## src/rtl/fetch_stage_pkg.sv

```systemverilog
// Shared CPU package: fetch FSM encoding, fetch defaults, ALU opcodes.
package fetch_stage_pkg;

  localparam int XLEN = 32;

  // Fetch FSM states: issuing requests, parked on a stalled word, or
  // waiting out a request whose data will be thrown away.
  typedef enum logic [1:0] {
    ST_REQ  = 2'd0,
    ST_HOLD = 2'd1,
    ST_DROP = 2'd2
  } fetch_state_e;

  localparam logic [XLEN-1:0] NOP_INSTR_DEFAULT = 32'h0000_0000;
  localparam logic [XLEN-1:0] RESET_PC_DEFAULT  = 32'h0000_1000;

  // ALU opcode constants used by the execute stage.
  typedef enum logic [3:0] {
    ALU_ADD  = 4'd0,
    ALU_SUB  = 4'd1,
    ALU_AND  = 4'd2,
    ALU_OR   = 4'd3,
    ALU_XOR  = 4'd4,
    ALU_SLL  = 4'd5,
    ALU_SRL  = 4'd6,
    ALU_SRA  = 4'd7,
    ALU_SLT  = 4'd8,
    ALU_SLTU = 4'd9
  } alu_op_e;

  // Force an address onto a word boundary.
  function automatic logic [XLEN-1:0] word_align(input logic [XLEN-1:0] addr);
    return {addr[XLEN-1:2], 2'b00};
  endfunction

endpackage

```

## src/rtl/fetch_stage_if.sv

```systemverilog
// Instruction-memory request/response bus between fetch and the cache/MMU.
interface fetch_stage_if;
  import fetch_stage_pkg::*;

  logic            imem_req;
  logic [XLEN-1:0] imem_addr;
  logic            imem_ready;
  logic [XLEN-1:0] imem_data;

  modport master (output imem_req, imem_addr, input imem_ready, imem_data);
  modport slave  (input imem_req, imem_addr, output imem_ready, imem_data);
endinterface

```

## src/rtl/fetch_skid_buf.sv

```systemverilog
// One-entry skid buffer holding a fetched word while decode is stalled.
module fetch_skid_buf
  import fetch_stage_pkg::*;
(
  input  logic            clk,
  input  logic            reset,
  input  logic            load,
  input  logic            clear,
  input  logic [XLEN-1:0] data_in,
  input  logic [XLEN-1:0] pc_in,
  output logic [XLEN-1:0] data_out,
  output logic [XLEN-1:0] pc_out,
  output logic            valid
);

  logic [XLEN-1:0] data_reg;
  logic [XLEN-1:0] pc_reg;
  logic            valid_reg;

  // Capture on load; clear wins so a flush never leaves a stale entry.
  always_ff @(posedge clk or negedge reset) begin
    if (!reset) begin
      data_reg  <= '0;
      pc_reg    <= '0;
      valid_reg <= 1'b0;
    end else if (clear) begin
      valid_reg <= 1'b0;
    end else if (load) begin
      data_reg  <= data_in;
      pc_reg    <= pc_in;
      valid_reg <= 1'b1;
    end
  end

  assign data_out = data_reg;
  assign pc_out   = pc_reg;
  assign valid    = valid_reg;

endmodule

```

## src/rtl/fetch_stage.sv

```systemverilog
// Instruction fetch stage: sequential PC, stall skid buffer, branch redirect.
module fetch_stage
  import fetch_stage_pkg::*;
#(
  parameter logic [XLEN-1:0] RESET_PC  = RESET_PC_DEFAULT,
  parameter logic [XLEN-1:0] NOP_INSTR = NOP_INSTR_DEFAULT
) (
  input  logic               clk,
  input  logic               reset,
  input  logic               stall_in,
  input  logic               branch_taken,
  input  logic [XLEN-1:0]    branch_target,
  fetch_stage_if.master      imem,
  output logic [XLEN-1:0]    ir,
  output logic [XLEN-1:0]    pc_out,
  output logic               valid_out
);

  fetch_state_e    state_reg, state_next;
  logic [XLEN-1:0] pc_reg, pc_next;
  logic [XLEN-1:0] target_reg, target_next;
  logic [XLEN-1:0] ir_reg, ir_next;
  logic [XLEN-1:0] pc_out_reg, pc_out_next;
  logic            valid_reg, valid_next;

  logic            skid_load, skid_clear, skid_valid;
  logic [XLEN-1:0] skid_data, skid_pc;

  fetch_skid_buf u_skid (
    .clk      (clk),
    .reset    (reset),
    .load     (skid_load),
    .clear    (skid_clear),
    .data_in  (imem.imem_data),
    .pc_in    (pc_reg),
    .data_out (skid_data),
    .pc_out   (skid_pc),
    .valid    (skid_valid)
  );

  // No request while in reset or while parked on a stalled word.
  assign imem.imem_req  = reset && (state_reg != ST_HOLD);
  assign imem.imem_addr = pc_reg;

  assign ir        = ir_reg;
  assign pc_out    = pc_out_reg;
  assign valid_out = valid_reg;

  // State and output registers.
  always_ff @(posedge clk or negedge reset) begin
    if (!reset) begin
      state_reg  <= ST_REQ;
      pc_reg     <= RESET_PC;
      target_reg <= '0;
      ir_reg     <= NOP_INSTR;
      pc_out_reg <= '0;
      valid_reg  <= 1'b0;
    end else begin
      state_reg  <= state_next;
      pc_reg     <= pc_next;
      target_reg <= target_next;
      ir_reg     <= ir_next;
      pc_out_reg <= pc_out_next;
      valid_reg  <= valid_next;
    end
  end

  // Next-state and datapath control; branch beats stall and imem_ready.
  // In DROP the pc stays on the abandoned address so imem_addr is stable,
  // and the redirect target waits in target_reg until the request retires.
  always_comb begin
    state_next  = state_reg;
    pc_next     = pc_reg;
    target_next = target_reg;
    ir_next     = ir_reg;
    pc_out_next = pc_out_reg;
    valid_next  = valid_reg;
    skid_load   = 1'b0;
    skid_clear  = 1'b0;

    if (branch_taken) begin
      ir_next    = NOP_INSTR;
      valid_next = 1'b0;
      skid_clear = 1'b1;
    end

    case (state_reg)
      ST_REQ: begin
        if (branch_taken) begin
          if (imem.imem_ready) begin
            pc_next = word_align(branch_target);
          end else begin
            target_next = word_align(branch_target);
            state_next  = ST_DROP;
          end
        end else if (stall_in) begin
          if (imem.imem_ready) begin
            skid_load  = 1'b1;
            pc_next    = pc_reg + 32'd4;
            state_next = ST_HOLD;
          end
        end else if (imem.imem_ready) begin
          ir_next     = imem.imem_data;
          pc_out_next = pc_reg;
          valid_next  = 1'b1;
          pc_next     = pc_reg + 32'd4;
        end else begin
          ir_next    = NOP_INSTR;
          valid_next = 1'b0;
        end
      end
      ST_HOLD: begin
        if (branch_taken) begin
          pc_next    = word_align(branch_target);
          state_next = ST_REQ;
        end else if (!stall_in && skid_valid) begin
          ir_next     = skid_data;
          pc_out_next = skid_pc;
          valid_next  = 1'b1;
          skid_clear  = 1'b1;
          state_next  = ST_REQ;
        end
      end
      ST_DROP: begin
        if (!stall_in) begin
          ir_next    = NOP_INSTR;
          valid_next = 1'b0;
        end
        if (imem.imem_ready) begin
          pc_next    = branch_taken ? word_align(branch_target) : target_reg;
          state_next = ST_REQ;
        end else if (branch_taken) begin
          target_next = word_align(branch_target);
        end
      end
      default: begin
        state_next = ST_REQ;
      end
    endcase
  end

endmodule
```

## src/flat_wrapper.sv

```systemverilog
// flat-port wrapper written by rule: the top's interface ports become plain ports
module fetch_stage_flat import fetch_stage_pkg::*;
#(
  parameter logic [XLEN-1:0] RESET_PC  = RESET_PC_DEFAULT,
  parameter logic [XLEN-1:0] NOP_INSTR = NOP_INSTR_DEFAULT
)
  (clk, reset, stall_in, branch_taken, branch_target, ir, pc_out, valid_out, imem_imem_req, imem_imem_addr, imem_imem_ready, imem_imem_data);
  fetch_stage_if imem_i ();
  input  logic clk;
  input  logic reset;
  input  logic stall_in;
  input  logic branch_taken;
  input  logic [XLEN-1:0] branch_target;
  output logic [XLEN-1:0] ir;
  output logic [XLEN-1:0] pc_out;
  output logic valid_out;
  output wire logic [$bits(imem_i.imem_req)-1:0] imem_imem_req;
  output wire logic [$bits(imem_i.imem_addr)-1:0] imem_imem_addr;
  input wire logic [$bits(imem_i.imem_ready)-1:0] imem_imem_ready;
  input wire logic [$bits(imem_i.imem_data)-1:0] imem_imem_data;
  assign imem_imem_req = imem_i.imem_req;
  assign imem_imem_addr = imem_i.imem_addr;
  assign imem_i.imem_ready = imem_imem_ready;
  assign imem_i.imem_data = imem_imem_data;
  fetch_stage #(.RESET_PC(RESET_PC), .NOP_INSTR(NOP_INSTR)) u_core (.clk(clk), .reset(reset), .stall_in(stall_in), .branch_taken(branch_taken), .branch_target(branch_target), .imem(imem_i), .ir(ir), .pc_out(pc_out), .valid_out(valid_out));
endmodule
```

## config.mk

```make
export PLATFORM = asap7
export DESIGN_NAME = fetch_stage_flat
export DESIGN_NICKNAME = d
export VERILOG_FILES = /design/src/rtl/fetch_stage_pkg.sv /design/src/rtl/fetch_stage_if.sv /design/src/rtl/fetch_skid_buf.sv /design/src/rtl/fetch_stage.sv /design/src/flat_wrapper.sv
export SDC_FILE = /design/constraint.sdc
export NUM_CORES = 1
export LEC_CHECK = 0
export ABC_AREA = 1
export BUFFER_PORTS_ARGS = -buffer_cell BUFx2_ASAP7_75t_R
export CAP_MARGIN = 40
export CORE_ASPECT_RATIO = 0.5
export CORE_UTILIZATION = 64
export CORNER = BC
export CTS_BUF_LIST = BUFx16f_ASAP7_75t_R
export DETAILED_ROUTE_END_ITERATION = 10
export PLACE_DENSITY = 0.85
export SLEW_MARGIN = 30
export SYNTH_ARGS = -nofsm -noshare
export SYNTH_HDL_FRONTEND = slang
export SYNTH_SLANG_ARGS = --single-unit
```

## constraint.sdc

```tcl
# times in ps, capacitances in fF
create_clock -name clk -period 460 [get_ports clk]
set_clock_uncertainty 10 [all_clocks]
set_input_delay 92 -clock clk [delete_from_list [all_inputs] [get_ports clk]]
set_output_delay 92 -clock clk [all_outputs]
set_load 3 [all_outputs]
```

==> results of run 1 <==
synthesized netlist by cell type (20+ instances only):
| library cell | n |
|---|---|
| BUFx2 | 57 |
| DFFASRHQNx1 | 196 |
| NOR2x1 | 211 |
| AO21x1 | 199 |
| AO32x1 | 33 |
| OAI21x1 | 36 |
| AO21x2 | 20 |
| AND3x1 | 39 |
| OA21x2 | 51 |
| NAND2x1 | 74 |
| AOI21x1 | 31 |
| INVx1 | 168 |
layout by cell type (no fill, tap or decap), types with 5 or more instances in the layout:
cell type / netlist / routed
NOR2x1: 211 / 211
AO21x1: 199 / 198
DFFASRHQNx1: 196 / 196
TIEHIx1: 1 / 196
INVx1: 168 / 169
BUFx2: 57 / 163
NAND2x1: 74 / 73
OA21x2: 51 / 51
AND3x1: 39 / 39
OAI21x1: 36 / 36
AO32x1: 33 / 33
AOI21x1: 31 / 31
AO21x2: 20 / 21
BUFx16f: 0 / 21
AND2x2: 12 / 12
XOR2x2: 12 / 12
NOR2x2: 10 / 10
AOI221x1: 9 / 9
BUFx3: 11 / 9
NOR3x1: 8 / 8
INVx2: 3 / 7
OA211x2: 7 / 7
INVx3: 2 / 6
INVx4: 2 / 5
AOI22x1: 5 / 5
through the flow:
| step | util (%) | power (mW) | cells | instance area [µm²] | hold WS [ps] |
|---|---|---|---|---|---|
| CTS | 75.7 | 2.24 | 1633 | 190 | 29.9 |
| global route | 75.7 | 2.30 | 1633 | 190 | 30.5 |
| detailed placement | 73.1 | 1.61 | 1601 | 184 | 29.7 |
| floorplan | - | 1.45 | 1419 | 174 | 26.9 |
| finish | 75.7 | 2.24 | 1633 | 190 | 29.8 |
| global placement | 72.6 | 1.60 | 1597 | 182 | 28.8 |
logic make-up after synthesis:
logic type	Yosys count	synth area share (%)
XOR/XNOR	12	1.17
buffers and inverters	254	8.89
other	1	0.0265
flip-flops	196	45.0
AO/OA/AOI/OAI	396	24.5
AND/OR/NAND/NOR	365	20.4
worst max-delay path, cell delays in order:
cell and delay, ps:
BUFx2 34, NOR2x2 41, AND2x2 45, INVx1 87
AO21x1 27
final cells by class:
type / count / area (µm²) / share of cell area (%)
Sequential cell: 196 / 74.3 / 39.1
Tap cell: 82 / 2.39 / 1.26
Timing Repair Buffer: 179 / 14.3 / 7.54
Tie cell: 196 / 8.57 / 4.51
Clock buffer: 17 / 5.45 / 2.87
Clock inverter: 15 / 1.14 / 0.598
Multi-Input combinational cell: 773 / 76.1 / 40.0
Inverter: 175 / 7.84 / 4.12
power by group:
group | switching, mW | internal [mW] | total (mW)
clock | 0.275 | 0.353 | 0.628
sequential | 0.116 | 0.724 | 0.840
combinational | 0.436 | 0.334 | 0.770
total | 0.827 | 1.41 | 2.24
routing by layer:
| metal | vias to the layer above | track usage, % |
|---|---|---|
| M1 | 4416 | - |
| M2 | 6600 | 32.4 |
| M3 | 1044 | 26.2 |
| M4 | 126 | 4.23 |
| M5 | 0 | 3.42 |
| M6 | 0 | 0 |
| M7 | - | 0 |
worst max-delay path by stage:
stage,startpoint,endpoint,slack [ps],cells after the start
2_1_floorplan,u_core.state_reg[1],imem_imem_req,203,4
3_3_place_gp,branch_taken,u_core.u_skid.data_out[3],89,5
3_5_place_dp,branch_taken,u_core.u_skid.data_out[20],89,5
4_1_cts,branch_taken,u_core.u_skid.data_out[7],137,5
5_1_grt,branch_taken,u_core.u_skid.data_out[7],121,5
6_report,branch_taken,u_core.u_skid.data_out[2],125,5
==> results.sh, run 1 <==
export IMPL_status="complete, no violations"
export IMPL_fin_nets=1607
export IMPL_crit_arrival_ps=355
export IMPL_die_y_um=13.4
export IMPL_finalSetupViolCount=0
export IMPL_start_kind="input pin"
export IMPL_gp_congestion=0.599
export IMPL_top_layer="M5"
export IMPL_hold_class="reg2reg"
export IMPL_synth_top_area_share_pct=45.0
export IMPL_drv_cap=0
export IMPL_setup_slack_ps=125
export IMPL_grt_pass1_wl_um=5700
export IMPL_postSynthAreaPerCell_um2=0.135
export IMPL_antenna_left=0
export IMPL_drt_wl_total_um=3590
export IMPL_route_m4_wl_um=528
export IMPL_track_usage_pct=13.4
export IMPL_area_delta_synth_final_pct=15.2
export IMPL_cp_max_fo=32
export IMPL_die_area_um2=330
export IMPL_ir_drop_mv=5.14
export IMPL_r2r_end="u_core.u_skid.data_out[2]"
export IMPL_cts_root_buf="BUFx16f"
export IMPL_numCtsBuffers=17
export IMPL_fin_setup_tns_ps=0
export IMPL_hold_buffers=0
export IMPL_initial_core_util_pct=65.7
export IMPL_reg2reg_setup_slack_ps=146
export IMPL_antennaDiodeCount=0
export IMPL_initialDrtViolationCount=301
export IMPL_post_cts_setup_buffers=0
export IMPL_ctsResizeCount=0
export IMPL_p_leak_nw=87.9
export IMPL_viasPerCell=7.46
export IMPL_maxSlewHeadroom_pct=43.1
export IMPL_ios=167
export IMPL_critical_path_class="in2reg"
export IMPL_detail_route_wl_per_cell_um=2.20
export IMPL_maxSlewViolCount=0
export IMPL_syn_area_um2=165
export IMPL_place_ws_ps=88.8
export IMPL_hold_path_startpoint="u_core.target_reg[0]"
export IMPL_hold_violations=0
export IMPL_hold_path_endpoint="u_core.target_reg[0]"
export IMPL_drt_first_pass_iters=4
export IMPL_power_density_nw_per_um2=11800
export IMPL_synthTopCellsByArea="DFFASRHQNx1, NOR2x1, AO21x1"
export IMPL_fp_row_count=41
export IMPL_portBuffers=164
export IMPL_grt_ovfl_total=0
export IMPL_period_minus_slack_ps=335
export IMPL_yosys_most_used_dff="DFFASRHQNx1"
export IMPL_crit_path_end_kind="flip-flop"
export IMPL_cts_sinks=196
export IMPL_hold_path_depth=1
export IMPL_cts_buffer_depth=2
export IMPL_grt_pass1_vias=11200
export IMPL_post_route_period_util_pct=72.7
export IMPL_seq_area_frac_synth_pct=45.0
export IMPL_synth_cell_types=36
export IMPL_wl_m2_um=1200
export IMPL_netlist_instances=1224
export IMPL_fmax_ghz=2.99
export IMPL_vias=12200
export IMPL_async_flop_share_pct=100
export IMPL_core_area_um2=251
export IMPL_htree_num_levels=4
export IMPL_dp_hpwl_um=2570
export IMPL_die_w_um=24.7
export IMPL_r2r_cells=5
export IMPL_cts_tree="done"
export IMPL_grt_start_max_net_pins=69
export IMPL_yosys_area_top_type="DFFASRHQNx1"
export IMPL_synth_seq_cells=196
export IMPL_m3_length_um=1740
export IMPL_clk_latency_ps=49
export IMPL_reg2reg_from="u_core.state_reg[1]"
export IMPL_worst_slew_pin_slew_ps=182
export IMPL_drive_gt1_share_pct=21.9
export IMPL_ys_warn_count=1
export IMPL_required_ps=480
export IMPL_drc=0
export IMPL_clk_pin_slew_ps=11
export IMPL_n_fill_cell=1259
export IMPL_rsz0062_at_grt="false"
Note: power is estimated with default switching activity, not from simulation.
==> run 2: changes to the inputs <==
CORE_UTILIZATION = 59   (was 64)
PLACE_DENSITY = 0.8   (was 0.85)
clock period = 340 ps   (was 460 ps; I/O delays follow)
==> results.sh, run 2 (synthesized netlist as in run 1, its figures left out) <==
export IMPL_place_area_um2=183
export IMPL_final_cell_count_no_fill=1642
export IMPL_required_ps=361
export IMPL_power_switching_mw=1.11
export IMPL_clk_latency_ps=49
export IMPL_fmax_ghz=3.51
export IMPL_fin_area_um2=190
export IMPL_post_route_period_util_pct=83.8
export IMPL_reg2reg_from="u_core.state_reg[1]"
export IMPL_drive_gt1_share_pct=22.1
export IMPL_portBuffers=164
export IMPL_detail_route_wl_per_cell_um=2.21
export IMPL_cts_buffer_depth=2
export IMPL_start_kind="flip-flop"
export IMPL_power_density_nw_per_um2=15900
export IMPL_clk_pin_slew_ps=12
export IMPL_maxSlewHeadroom_pct=55.2
export IMPL_antennaDiodeCount=0
export IMPL_hold_class="in2async"
export IMPL_cts_tree="done"
export IMPL_hold_violations=0
export IMPL_crit_arrival_ps=306
export IMPL_hold_ws_ps=15.4
export IMPL_seqCellArea_um2=74.3
export IMPL_initial_core_util_pct=60.3
export IMPL_antenna_left=0
export IMPL_drv_cap=0
export IMPL_cp_max_fo=50
export IMPL_track_usage_pct=12.5
export IMPL_cts_sinks=196
export IMPL_period_minus_slack_ps=285
export IMPL_initialDrtViolationCount=332
export IMPL_fin_nets=1612
export IMPL_dp_hpwl_um=2600
export IMPL_multi_input_area_um2=76.1
export IMPL_cts_root_buf="BUFx16f"
export IMPL_power_frac_comb_pct=34.4
export IMPL_viasPerCell=7.45
export IMPL_crit_path_end_kind="flip-flop"
export IMPL_r2r_cells=6
export IMPL_ios=167
export IMPL_fp_row_count=43
export IMPL_grt_pass1_wl_um=5750
export IMPL_power_frac_clock_pct=28.1
export IMPL_dp_cells=1610
export IMPL_grt_start_max_net_pins=71
export IMPL_critical_path_class="reg2reg"
export IMPL_p_total_mw=3.02
export IMPL_fin_setup_tns_ps=0
export IMPL_area_delta_synth_final_pct=15.3
export IMPL_n_fill_cell=1428
export IMPL_hold_buffers=0
export IMPL_grt_ovfl_total=0
export IMPL_gp_congestion=0.620
export IMPL_status="complete, no violations"
export IMPL_maxSlewViolCount=0
export IMPL_die_w_um=25.7
export IMPL_layout_common_cells="NOR2x1, AO21x1, DFFASRHQNx1, TIEHIx1, INVx1"
export IMPL_ir_drop_mv=7.59
export IMPL_p_seq_share_pct=37.5
export IMPL_drc=0
export IMPL_grt_pass1_vias=11100
export IMPL_power_switching_share_pct=36.9
export IMPL_die_area_um2=355
export IMPL_final_common_cell="NOR2x1"
export IMPL_numCtsBuffers=17
export IMPL_vias=12200
export IMPL_r2r_end="u_core.u_skid.pc_out[30]"
export IMPL_htree_num_levels=4
export IMPL_reg2reg_setup_slack_ps=55
export IMPL_ctsResizeCount=0
export IMPL_p_leak_nw=87.2
export IMPL_post_cts_setup_buffers=0
export IMPL_core_area_um2=274
export IMPL_drt_first_pass_iters=4
export IMPL_rsz0062_at_grt="false"
export IMPL_die_y_um=13.8
export IMPL_internal_power_mw=1.91
export IMPL_worst_slew_pin_slew_ps=143
export IMPL_finalSetupViolCount=0
export IMPL_drt_wl_total_um=3620
## run 2: area by class of cell
cell class | count | area share [%]
well taps | 86 | 1.32
repair buffers | 184 | 7.43
inverters | 175 | 4.12
clock buffers | 17 | 2.87
clock inverters | 15 | 0.697
flip-flops and latches | 196 | 39.0
multi-input cells | 773 | 40.0
tie cells | 196 | 4.51
## run 2: how the worst max path moves through the flow
stage                        start                        end  slack [ps]  cells past startpoint
6_report       u_core.state_reg[1]   u_core.u_skid.pc_out[30]          55                      6
5_1_grt        u_core.state_reg[1]   u_core.u_skid.pc_out[28]          50                      6
4_1_cts        u_core.state_reg[1]           u_core.pc_out[6]          64                      7
3_5_place_dp          branch_taken           u_core.pc_out[6]          41                      7
3_3_place_gp          branch_taken  u_core.u_skid.data_out[7]          45                      6
2_1_floorplan  u_core.state_reg[1]              imem_imem_req         107                      4
## run 2: critical path, stage by stage (launching register included)
cell and delay [ps]:
DFFASRHQNx1 65, INVx4 19, NOR2x2 16, AND2x2 37
BUFx3 47, NOR2x1 19, AO21x1 15
## run 2: per-layer routing
| layer | share of wire [%] | up-vias | wire length (µm) | track usage (%) |
|---|---|---|---|---|
| M1 | - | 4426 | - | - |
| M2 | 35 | 6672 | 1270 | 30.3 |
| M3 | 48 | 997 | 1730 | 23.9 |
| M4 | 13 | 140 | 482 | 3.48 |
| M5 | 3.9 | 0 | 141 | 3.76 |
| M6 | 0 | 0 | 0 | 0 |
| M7 | 0 | - | 0 | 0 |
## run 2: power groups by stage
stage | combinational [mW] | clock, mW | sequential, mW
CTS | 1.04 | 0.851 | 1.13
global placement | 1.02 | 0 | 1.14
global route | 1.09 | 0.879 | 1.14
detailed placement | 1.03 | 0 | 1.15
floorplan | 0.843 | 0 | 1.12
finish | 1.04 | 0.848 | 1.13
## run 2: metrics by stage
stage | utilization [%] | worst slack, ps
final | 69.4 | 55.0
after CTS | 69.4 | 64.3
after global placement | 66.9 | 44.9
after detailed placement | 67.0 | 41.3
after global routing | 69.4 | 50.1
after floorplan | - | 107
